<file path="src/rtl/msft_dv_ip_i2c_xfer_sched.sv">
// I2C transfer scheduler: START, address, N data bytes, STOP per command.
// Optional stall watchdog is built when I2C_SCHED_TIMEOUT_EN is defined.
module msft_dv_ip_i2c_xfer_sched #(
    parameter int LEN_BITS       = 8,
    parameter int TIMEOUT_CYCLES = 1024
) (
    input  logic                clk_i,
    input  logic                rst_i,
    input  logic                cmd_valid_i,
    output logic                cmd_ready_o,
    input  logic [6:0]          cmd_addr_i,
    input  logic                cmd_rnw_i,
    input  logic [LEN_BITS-1:0] cmd_len_i,
    input  logic                tx_empty_i,
    input  logic [7:0]          tx_rdata_i,
    output logic                tx_rd_o,
    input  logic                rx_full_i,
    output logic                rx_wr_o,
    output logic [7:0]          rx_wdata_o,
    output logic                eng_req_o,
    output logic [1:0]          eng_op_o,
    output logic [7:0]          eng_wdata_o,
    output logic                eng_nack_o,
    input  logic                eng_done_i,
    input  logic                eng_nack_i,
    input  logic [7:0]          eng_rdata_i,
    output logic                busy_o,
    output logic                stall_o,
    output logic [LEN_BITS-1:0] byte_cnt_o,
    output logic                done_o,
    output logic                err_nack_o,
    output logic                err_tmo_o
);

    typedef enum logic [2:0] {
        S_IDLE,
        S_START,
        S_ADDR,
        S_DATA_WAIT,
        S_DATA,
        S_STOP
    } state_t;

    localparam logic [1:0] OP_START = 2'd0;
    localparam logic [1:0] OP_WRITE = 2'd1;
    localparam logic [1:0] OP_READ  = 2'd2;
    localparam logic [1:0] OP_STOP  = 2'd3;

    state_t              state_q;
    logic [6:0]          addr_q;
    logic                rnw_q;
    logic [LEN_BITS-1:0] len_q;
    logic [LEN_BITS-1:0] cnt_q;
    logic [LEN_BITS-1:0] cnt_inc;
    logic                nack_flag_q;
    logic                accept;
    logic                wait_block;
    logic                tmo_hit;

    assign accept      = cmd_valid_i & (state_q == S_IDLE);
    assign wait_block  = rnw_q ? rx_full_i : tx_empty_i;
    assign cnt_inc     = cnt_q + 1'b1;
    assign cmd_ready_o = (state_q == S_IDLE);
    assign busy_o      = (state_q != S_IDLE);
    assign stall_o     = (state_q == S_DATA_WAIT) & wait_block;
    assign byte_cnt_o  = cnt_q;

`ifdef I2C_SCHED_TIMEOUT_EN
    localparam int TW = $clog2(TIMEOUT_CYCLES + 1);

    logic [TW-1:0] tmo_cnt_q;
    logic          tmo_flag_q;
    logic          stop_done;

    assign tmo_hit   = stall_o && (tmo_cnt_q == TW'(TIMEOUT_CYCLES - 1));
    assign stop_done = (state_q == S_STOP) & eng_req_o & eng_done_i;

    always_ff @(posedge clk_i) begin
        if (rst_i) begin
            tmo_cnt_q  <= '0;
            tmo_flag_q <= 1'b0;
            err_tmo_o  <= 1'b0;
        end else begin
            err_tmo_o <= 1'b0;
            if (!stall_o || tmo_hit) begin
                tmo_cnt_q <= '0;
            end else begin
                tmo_cnt_q <= tmo_cnt_q + 1'b1;
            end
            if (tmo_hit) begin
                tmo_flag_q <= 1'b1;
            end else if (stop_done) begin
                err_tmo_o  <= tmo_flag_q;
                tmo_flag_q <= 1'b0;
            end
        end
    end
`else
    assign tmo_hit   = 1'b0;
    assign err_tmo_o = 1'b0;
`endif

    // eng_req_o always drops for a cycle between operations
    always_ff @(posedge clk_i) begin
        if (rst_i) begin
            state_q     <= S_IDLE;
            addr_q      <= '0;
            rnw_q       <= 1'b0;
            len_q       <= '0;
            cnt_q       <= '0;
            nack_flag_q <= 1'b0;
            eng_req_o   <= 1'b0;
            eng_op_o    <= OP_START;
            eng_wdata_o <= '0;
            eng_nack_o  <= 1'b0;
            tx_rd_o     <= 1'b0;
            rx_wr_o     <= 1'b0;
            rx_wdata_o  <= '0;
            done_o      <= 1'b0;
            err_nack_o  <= 1'b0;
        end else begin
            tx_rd_o    <= 1'b0;
            rx_wr_o    <= 1'b0;
            done_o     <= 1'b0;
            err_nack_o <= 1'b0;
            unique case (state_q)
                S_IDLE: begin
                    if (accept) begin
                        addr_q      <= cmd_addr_i;
                        rnw_q       <= cmd_rnw_i;
                        len_q       <= cmd_len_i;
                        cnt_q       <= '0;
                        nack_flag_q <= 1'b0;
                        eng_req_o   <= 1'b1;
                        eng_op_o    <= OP_START;
                        eng_nack_o  <= 1'b0;
                        state_q     <= S_START;
                    end
                end
                S_START: begin
                    if (eng_done_i) begin
                        eng_req_o <= 1'b0;
                        state_q   <= S_ADDR;
                    end
                end
                S_ADDR: begin
                    if (!eng_req_o) begin
                        eng_req_o   <= 1'b1;
                        eng_op_o    <= OP_WRITE;
                        eng_wdata_o <= {addr_q, rnw_q};
                        eng_nack_o  <= 1'b0;
                    end else if (eng_done_i) begin
                        eng_req_o <= 1'b0;
                        if (eng_nack_i) begin
                            nack_flag_q <= 1'b1;
                            state_q     <= S_STOP;
                        end else if (len_q == '0) begin
                            state_q <= S_STOP;
                        end else begin
                            state_q <= S_DATA_WAIT;
                        end
                    end
                end
                S_DATA_WAIT: begin
                    if (tmo_hit) begin
                        state_q <= S_STOP;
                    end else if (!wait_block) begin
                        eng_req_o <= 1'b1;
                        state_q   <= S_DATA;
                        if (rnw_q) begin
                            eng_op_o   <= OP_READ;
                            eng_nack_o <= (cnt_q == len_q - 1'b1);
                        end else begin
                            eng_op_o    <= OP_WRITE;
                            eng_wdata_o <= tx_rdata_i;
                            eng_nack_o  <= 1'b0;
                            tx_rd_o     <= 1'b1;
                        end
                    end
                end
                S_DATA: begin
                    if (eng_done_i) begin
                        eng_req_o <= 1'b0;
                        cnt_q     <= cnt_inc;
                        if (rnw_q) begin
                            rx_wr_o    <= 1'b1;
                            rx_wdata_o <= eng_rdata_i;
                        end
                        if (!rnw_q && eng_nack_i) begin
                            nack_flag_q <= 1'b1;
                            state_q     <= S_STOP;
                        end else if (cnt_inc == len_q) begin
                            state_q <= S_STOP;
                        end else begin
                            state_q <= S_DATA_WAIT;
                        end
                    end
                end
                S_STOP: begin
                    if (!eng_req_o) begin
                        eng_req_o  <= 1'b1;
                        eng_op_o   <= OP_STOP;
                        eng_nack_o <= 1'b0;
                    end else if (eng_done_i) begin
                        eng_req_o   <= 1'b0;
                        state_q     <= S_IDLE;
                        done_o      <= 1'b1;
                        err_nack_o  <= nack_flag_q;
                        nack_flag_q <= 1'b0;
                    end
                end
                default: state_q <= S_IDLE;
            endcase
        end
    end

endmodule

</file>
<file path="config.mk">
export PLATFORM = ihp-sg13g2
export DESIGN_NAME = msft_dv_ip_i2c_xfer_sched
export DESIGN_NICKNAME = d
export VERILOG_FILES = /design/src/rtl/msft_dv_ip_i2c_xfer_sched.sv
export SDC_FILE = /design/constraint.sdc
export NUM_CORES = 1
export LEC_CHECK = 0
export BUFFER_PORTS_ARGS = -buffer_cell sg13g2_buf_2
export CAP_MARGIN = 20
export CORE_MARGIN = 20
export CORE_UTILIZATION = 30
export CTS_CLUSTER_SIZE = 4
export DETAILED_ROUTE_END_ITERATION = 10
export PLACE_DENSITY = 0.57
export SYNTH_ARGS = -nofsm -noshare
export SYNTH_HDL_FRONTEND = slang
export SYNTH_SLANG_ARGS = --single-unit
</file>
<file path="constraint.sdc">
create_clock -name clk_i -period 1.5 [get_ports clk_i]
set_input_delay 0.225 -clock clk_i [delete_from_list [all_inputs] [get_ports clk_i]]
set_output_delay 0.225 -clock clk_i [all_outputs]
set_load 0.005 [all_outputs]
</file>
After elaboration in Yosys (flattened, before gate mapping):

Index checks and enable logic that the tools add are counted.

* flip-flop bits (word level): 52
* output and inout port bits: 36
* bits of input ports: 39
* logic and storage cells: 120

* bitwise gates (word level): 7
* $add $sub $neg: 2
* equal/unequal tests: 22
* reductions and logical operators: 26
* mux-type cells: 48

Operators with widths (count)
* 2-to-1 mux 8 bit: 5
* 2-to-1 mux 3 bit: 12
* case mux 8 bit (2 select lines): 2
* != test 2 bit (second input constant): 13
* 2-to-1 mux 1 bit: 19
* case mux 3 bit (6 select lines): 1
* == test 8 bit: 2
* AND reduction 4 bit: 3
* nonzero test 4 bit: 3
* 2-to-1 mux 2 bit: 5
* AND reduction 9 bit: 1
* OR reduction 3 bit: 3
* adder 8 x 1 -> 8 bit (second input constant): 1
* zero test 8 bit: 1
* case mux 1 bit (4 select lines): 2
* case mux 2 bit (4 select lines): 1
* AND reduction 8 bit: 1
* subtractor 8 x 1 -> 8 bit (second input constant): 1
* == test 3 x 2 -> 1 bit (second input constant): 2
* == test 3 bit (second input constant): 2
* AND reduction 3 bit: 2
* nonzero test 3 bit: 2
* NOT 1 bit: 5
* AND reduction 5 bit: 1
* 11 further kinds: 15

Depth between registers and ports, before layout:

Gate-level depths: netlist of the first run.

* word-level depth: 6
* mapped depth: 8
* gate-level depth less buffers: 6

Least setup slack after synthesis of the first run:

Ideal clock, no wire load.

* path type: reg2reg
* from: register cnt_q[1], in the netlist byte_cnt_o[1]
* to: register state_q[2]
* stages on the path, launching flop included: 9
* required time: 1.362 ns
* buffers on the path: 2
* setup time: 0.138 ns
* arrival time: 1.038 ns
* clock period less this slack: 1.176 ns
* slack: 0.324 ns
* path through: dfrbpq_1 -> buf_8 -> and4_1 -> buf_8 -> xor2_1 -> a221oi_1 -> nor3_2 -> nand3_1 -> a221oi_1

* longest elaborated chain between the ends: 6

RTL lines
* start, declared: line 53 `logic [LEN_BITS-1:0] cnt_q;`
* start signal, assigned: line 184 `cnt_q <= cnt_inc;`
* adder 8 x 1 -> 8 bit: line 62 `assign cnt_inc = cnt_q + 1'b1;`
* == test 8 bit: line 192 `end else if (cnt_inc == len_q) begin`
* 2-to-1 mux 3 bit: line 192
* 2-to-1 mux 3 bit: line 189 `if (!rnw_q && eng_nack_i) begin`
* 2-to-1 mux 3 bit: line 182 `if (eng_done_i) begin`
* case mux 3 bit (6 select lines): line 126 `unique case (state_q)`
* end signal, assigned: line 191 `state_q <= S_STOP;`
* end signal, assigned: line 193 `state_q <= S_STOP;`
* end signal, assigned: line 195 `state_q <= S_DATA_WAIT;`
* end, declared: line 49 `state_t state_q;`

Every way passes these cells. The select of a mux whose other input is x is not followed.
A chain may end at the register's enable or synchronous reset.

Final worst setup path of the first run:

* from: register state_q[0]
* to: output port stall_o

* longest elaborated chain between the ends: 2

RTL lines
* start signal, assigned: line 106 `state_q <= S_IDLE;`
* start signal, assigned: line 137 `state_q <= S_START;`
* start signal, assigned: line 143 `state_q <= S_ADDR;`
* == test 3 x 2 -> 1 bit: line 65 `assign stall_o = (state_q == S_DATA_WAIT) & wait_block;`
* AND 1 bit: line 65
* end, declared: line 28 `output logic stall_o,`

Every way passes these cells.

==> results of run 1 <==
Yosys cell counts (3+ instances only):
master,n
buf_2,4
mux2_1,11
a221oi_1,5
and2_1,11
nand3_1,6
a21o_1,4
buf_1,9
inv_1,9
nor2_2,3
nand3b_1,5
nand2_1,58
buf_8,4
a21oi_1,41
and3_1,5
nor3_1,15
xor2_1,3
nor2_1,30
dfrbpq_1,52
xnor2_1,5
nor4_1,4
o21ai_1,20
nor2b_1,8
per-layer routing:
metal	part of all wire [%]	track usage [%]
Metal4	1.8	0.01545
Metal2	54	13.76
Metal5	0	0
Metal3	44	8.763
metrics by stage:
step | hold WS, ps | total power [mW] | util (%) | setup WS [ps]
floorplan | 254.4 | 3.071 | - | 323.5
global placement | 279.6 | 3.384 | 36.85 | 213.8
detailed placement | 281.4 | 3.393 | 36.85 | 207.2
CTS | 103.6 | 3.951 | 37.75 | 140.9
global route | 89.35 | 4.146 | 37.75 | 28.18
finish | 122.5 | 3.908 | 37.75 | 159.1
final timing paths:
check,end,cells after the start
min reg2reg,err_nack_o,1
max,stall_o,4
max reg2reg,state_q[0],6
min,tx_rd_o,2
critical path, stage by stage, from the launching register on:
cell and delay (ps):
dfrbpq_1 270, buf_1 190, nand2_1 160, nor2_2 150, buf_2 110
power groups by stage:
stage / clock, mW / sequential, mW / combinational, mW
final: 0.552 / 2.29 / 1.06
after global routing: 0.638 / 2.31 / 1.20
after CTS: 0.584 / 2.29 / 1.08
after detailed placement: 0 / 2.32 / 1.07
after global placement: 0 / 2.32 / 1.07
after floorplan: 0 / 2.29 / 0.786
area by class of cell:
cell class                      count  share of cell area (%)
Clock buffer                        9                   2.033
Clock inverter                      4                  0.3388
Inverter                           10                   1.045
Multi-Input combinational cell    251                   37.55
Sequential cell                    52                   39.64
Tie cell                           53                   5.985
Timing Repair Buffer              100                   13.41
state kept, by name, indices dropped and copies added (netlist names):
register and flops:
state_q 3, done_o 1, err_nack_o 1, byte_cnt_o 8, addr_q 7, eng_op_o 2
eng_req_o 1, len_q 8, eng_wdata_o 8, eng_nack_o 1, tx_rd_o 1, rx_wdata_o 8
rnw_q 1, nack_flag_q 1, rx_wr_o 1
cell families (layout without fill, tap and decap cells):
family / Yosys count / in the layout / synth area share (%)
AOI/OAI and AO/OA: 72 / 72 / 13.29
xor gates and xnor gates: 8 / 8 / 2.198
buffers and inverters: 28 / 123 / 5.838
DFF: 52 / 52 / 48.21
muxes: 11 / 11 / 3.777
other: 2 / 53 / 0.2747
and+or+nand+nor: 160 / 160 / 26.41
==> metrics.cfg, run 1 <==
[critical_path]
critPathArrivalTime_ps=1120
end_kind=primary output
worst_ep_required_time_ps=1270
worst_setup_path_start_kind=flip-flop
critical_path.max_fanout=7
cp-startpoint=state_q[0]
timing.rr.start=state_q[0]
reg2reg_slack_ps=180
critical_path_class=reg -> out

[synth]
ys_types=38
synth.largest_area_cell=dfrbpq_1
synth_top_area_share_pct=48.21
synth_seq_area_share_pct=48.21
ys_seq_elements=52
synth_area_um2=5284
yosys_warnings=1
synthCells=333
synth_area_leaders=dfrbpq_1 48%, nand2_1 8.0%, a21oi_1 7.0%, nor2_1 4.1%, mux2_1 3.8%
synth.avg_cell_area_um2=15.87
ys.flop_type=dfrbpq_1

[final_layout]
final_common_cell=buf_2
fillers=1148
drive_above_1_share_pct=19.83
multiInputGateArea_um2=2413
mostFrequentLayoutCells=75 x buf_2, 58 x nand2_1, 52 x dfrbpq_1, 52 x tiehi, 41 x a21oi_1
layout.nets=516
stdcell_count=479
final_cell_area_um2=6427
seqCellArea_um2=2547
syn_to_final_growth_pct=21.63
n_antenna_cell=0

[global_routing]
antenna_found_initial=0
first_global_vias=2763
grt_max_degree=9
grt.total_usage_pct=5.498
grt_pass1_wl_mm=18.16
globalRouteOverflowTotal=0

[power]
ir_worst_vdd_mv=5.053
p_leak_nw=676.4
p_seq_share_pct=58.6
p_clk_share_pct=14.1
powerDensity_nw_per_um2=608.1
p_sw_share_pct=26.58
combPwrFrac_pct=27.2
power.internal_mw=2.868
p_switching_mw=1.039

[sta]
slew_violations=0
skew_ps=2.143
fin_setup_tns_ps=0
max_freq_mhz=745.8
rsz0062_at_grt=false
post-route-period-util_pct=89.39
drv_fanout=0
worst_slew_pin_slew_ps=236.1
hold_violations=0
relSlewSlack_pct=90.58
setup_viol=0
period_needed_ps=1341

[cts]
postCtsSetupBuffers=0
htreeDepth=3
cts.clk_slew.worst_paths_ps=50
cts_buffers=9
root_buffer=buf_4
cts_tree=built
ctsHoldBuffers=0
clock_latency_ps=240
clock_path_buffers=2
clkSinkCount=52
cts_resized=0

[die]
fp-row-count=34
die_w_um=172.7
n_tap_cell=0
ioPinCount=75
coreArea_um2=17030
dieArea_um2=29830
die_y_um=172.7
start_util_pct=31.03

[flow_run]
cap_violations=0

[hold_path]
hp-class=in -> reg
min_from=tx_empty_i

[place]
postPlaceCellArea_um2=6274
numPortBuffers=73
placed_cells=466
hpwl_mm=9.308
place_congestion=0.5236

[route]
ant_nets=0
dr_wl_metal3_mm=5.111
first_pass_iters=4
wl_metal4_um=214
vias_per_cell=5.395
avgRoutedWirePerCell_um=24.23
drc_errors=0
via_count=2584
wl_metal2_mm=6.278
routed_wirelength_mm=11.60
drt_first_iter_violations=124

[run_status]
outcome=completed

Note: power is estimated with default switching activity, not from simulation.
==> run 2: changes to the inputs <==
SETUP_SLACK_MARGIN = 0.3   (was unset)
==> run 2 against run 1 <==
Global-route usage hardly changed. Via count is 5.0% higher. Sequential cell count stayed put. Register-to-register slack better by 130 ps. First-iteration DRC count is 19% lower. Highest routed layer is now Metal5. Count of clock-buffer cells in the layout stayed put. Final area is 5.6% higher. Total power is 6.0% higher. Sequential power hardly changed. Worst hold slack hardly changed. Setup slack better by 150 ps. Clock power hardly changed.
==> metrics.cfg, run 2 (same netlist as run 1, synthesis figures left out) <==
[critical_path]
worst_ep_required_time_ps=1600  ; +330 ps
cpLargestDelayFamily=simple AND/OR/NAND/NOR gates
critical_path_class=reg -> reg
r2r_end=state_q[2]
end_kind=flip-flop
critPathArrivalTime_ps=1290  ; +170 ps
rr_worst_depth=6  ; unchanged
critical_path.max_fanout=5  ; -2
crit_path_cell_trace=and4_2, xor2_1, a221oi_1, nor3_2, nand3_1, a221oi_1
timing.rr.start=byte_cnt_o[2]
crit_slowest_cell=and4_2
slowest_delay_ps=230  ; -40 ps
worst_setup_path_start_kind=flip-flop
reg2reg_slack_ps=310  ; +130 ps
cp_common_cell=a221oi_1
path_buf_inv=0  ; -2

[sta]
worst_slew_pin_slew_ps=232.2  ; -3.891 ps
max_freq_mhz=843.0  ; +13%
fin_setup_tns_ps=0  ; unchanged
post-route-period-util_pct=79.08  ; -10 points
setup_viol=0  ; unchanged
period_needed_ps=1186  ; -154.6 ps
rsz0062_at_grt=true
drv_fanout=0  ; unchanged
skew_ps=2.942  ; +0.7990 ps
whs_ps=122.7  ; +0.1890 ps
slew_violations=0  ; unchanged
hold_violations=0  ; unchanged
relSlewSlack_pct=90.74  ; +0.16 points

[route]
wl_metal2_mm=6.544  ; +4.2%
via_count=2713  ; +5.0%
vias_per_cell=5.394  ; about the same
drc_errors=0  ; unchanged
avgRoutedWirePerCell_um=23.80  ; -1.7%
routed_wirelength_mm=11.97  ; +3.2%
wl_metal4_um=266  ; +24%
first_pass_iters=4  ; unchanged
ant_nets=0  ; unchanged
dr_wl_metal3_mm=5.149  ; +0.74%
drt_first_iter_violations=100  ; -19%

[global_routing]
first_global_vias=2769  ; +0.22%
grt_max_degree=9  ; unchanged
grt.total_usage_pct=5.519  ; +0.020 points
globalRouteOverflowTotal=0  ; unchanged
grt_pass1_wl_mm=18.25  ; +0.52%
antenna_found_initial=0  ; unchanged

[final_layout]
fin_util_pct=39.84  ; +2.1 points
mostFrequentLayoutCells=87 x buf_2, 55 x nand2_1, 52 x tiehi, 45 x dfrbpq_1, 40 x a21oi_1
fillers=1126  ; -1.9%
drive_above_1_share_pct=26.24  ; +6.4 points
n_antenna_cell=0  ; unchanged
multiInputGateArea_um2=2442  ; +1.2%
seqCellArea_um2=2560  ; +0.50%
layout.nets=540  ; +4.7%
final_cell_area_um2=6784  ; +5.6%
syn_to_final_growth_pct=28.40
final_common_cell=buf_2

[die]
die_w_um=172.7  ; unchanged
die_y_um=172.7  ; unchanged
ioPinCount=75  ; unchanged
coreArea_um2=17030  ; unchanged
n_tap_cell=0  ; unchanged
fp-row-count=34  ; unchanged
dieArea_um2=29830  ; unchanged
start_util_pct=31.03  ; unchanged

[cts]
htreeDepth=3  ; unchanged
clock_path_buffers=2  ; unchanged
cts_tree=built
root_buffer=buf_4
ctsHoldBuffers=0  ; unchanged
cts.clk_slew.worst_paths_ps=50  ; about the same
clock_latency_ps=240  ; about the same
clkSinkCount=52  ; unchanged
cts_buffers=9  ; unchanged

[flow_run]
cap_violations=0  ; unchanged

[run_status]
outcome=completed

[hold_path]
worstHoldEndpoint=tx_rd_o
hp-class=in -> reg
min_from=tx_empty_i
min_path_cells=2  ; unchanged

[power]
powerDensity_nw_per_um2=610.6  ; +0.41%
ir_worst_vdd_mv=6.633  ; +31%
p_leak_nw=661.6  ; -2.2%

[place]
place_congestion=0.5236  ; unchanged
hpwl_mm=9.308  ; unchanged
numPortBuffers=73  ; unchanged
postPlaceCellArea_um2=6274  ; unchanged

==> run 2: repair_timing <==
| action | 4_1_cts | 5_1_grt |
|---|---|---|
| endpoints found under the setup margin | 36 | 44 |
| setup buffers | 4 | 20 |
| gates cloned | 0 | 0 |
| gates resized for setup | 18 | 21 |
| pin swaps | 5 | 12 |
==> run 2: cell type report <==
| type | instances | share of cell area, % |
|---|---|---|
| Multi-Input combinational cell | 251 | 36.00 |
| Clock inverter | 4 | 0.3209 |
| Clock buffer | 9 | 1.926 |
| Timing Repair Buffer | 124 | 17.22 |
| Inverter | 10 | 1.123 |
| Sequential cell | 52 | 37.74 |
| Tie cell | 53 | 5.670 |
==> run 2: worst register-to-register path, delay by kind of cell (launching register included) <==
kind	cells	stage delay [ps]
compound gates	2	220
xor+xnor	1	120
simple gates	3	500
flops	1	210
==> run 2: where the power goes <==
part	internal, mW	total [mW]	switching, mW
clock network	0.230	0.554	0.323
logic	0.633	1.30	0.665
registers	2.18	2.29	0.113
==> run 2: worst max-delay path by stage <==
| stage | startpoint | end | depth (start not counted) |
|---|---|---|---|
| floorplan | byte_cnt_o[1] | state_q[2] | 8 |
| global placement | state_q[2] | eng_nack_o | 6 |
| detailed placement | state_q[0] | state_q[0] | 6 |
| CTS | state_q[1] | stall_o | 4 |
| global route | byte_cnt_o[2] | state_q[2] | 6 |
| finish | byte_cnt_o[2] | state_q[2] | 6 |
==> run 2: stage by stage <==
step / total power [mW] / setup WS (ps) / std cells
2_1_floorplan: 3.071 / 323.5 / 384
3_3_place_gp: 3.384 / 213.8 / 466
3_5_place_dp: 3.393 / 207.2 / 466
4_1_cts: 3.987 / 275.6 / 483
5_1_grt: 4.387 / 254.9 / 503
6_report: 4.142 / 313.8 / 503
==> run 2: routing by layer <==
metal	vias to the layer above	share of wire, %	global-route usage (%)
Metal5	-	0.10	0
Metal4	2	2.2	0
Metal3	46	43	8.751
Metal2	1202	55	13.89
Metal1	1463	-	-
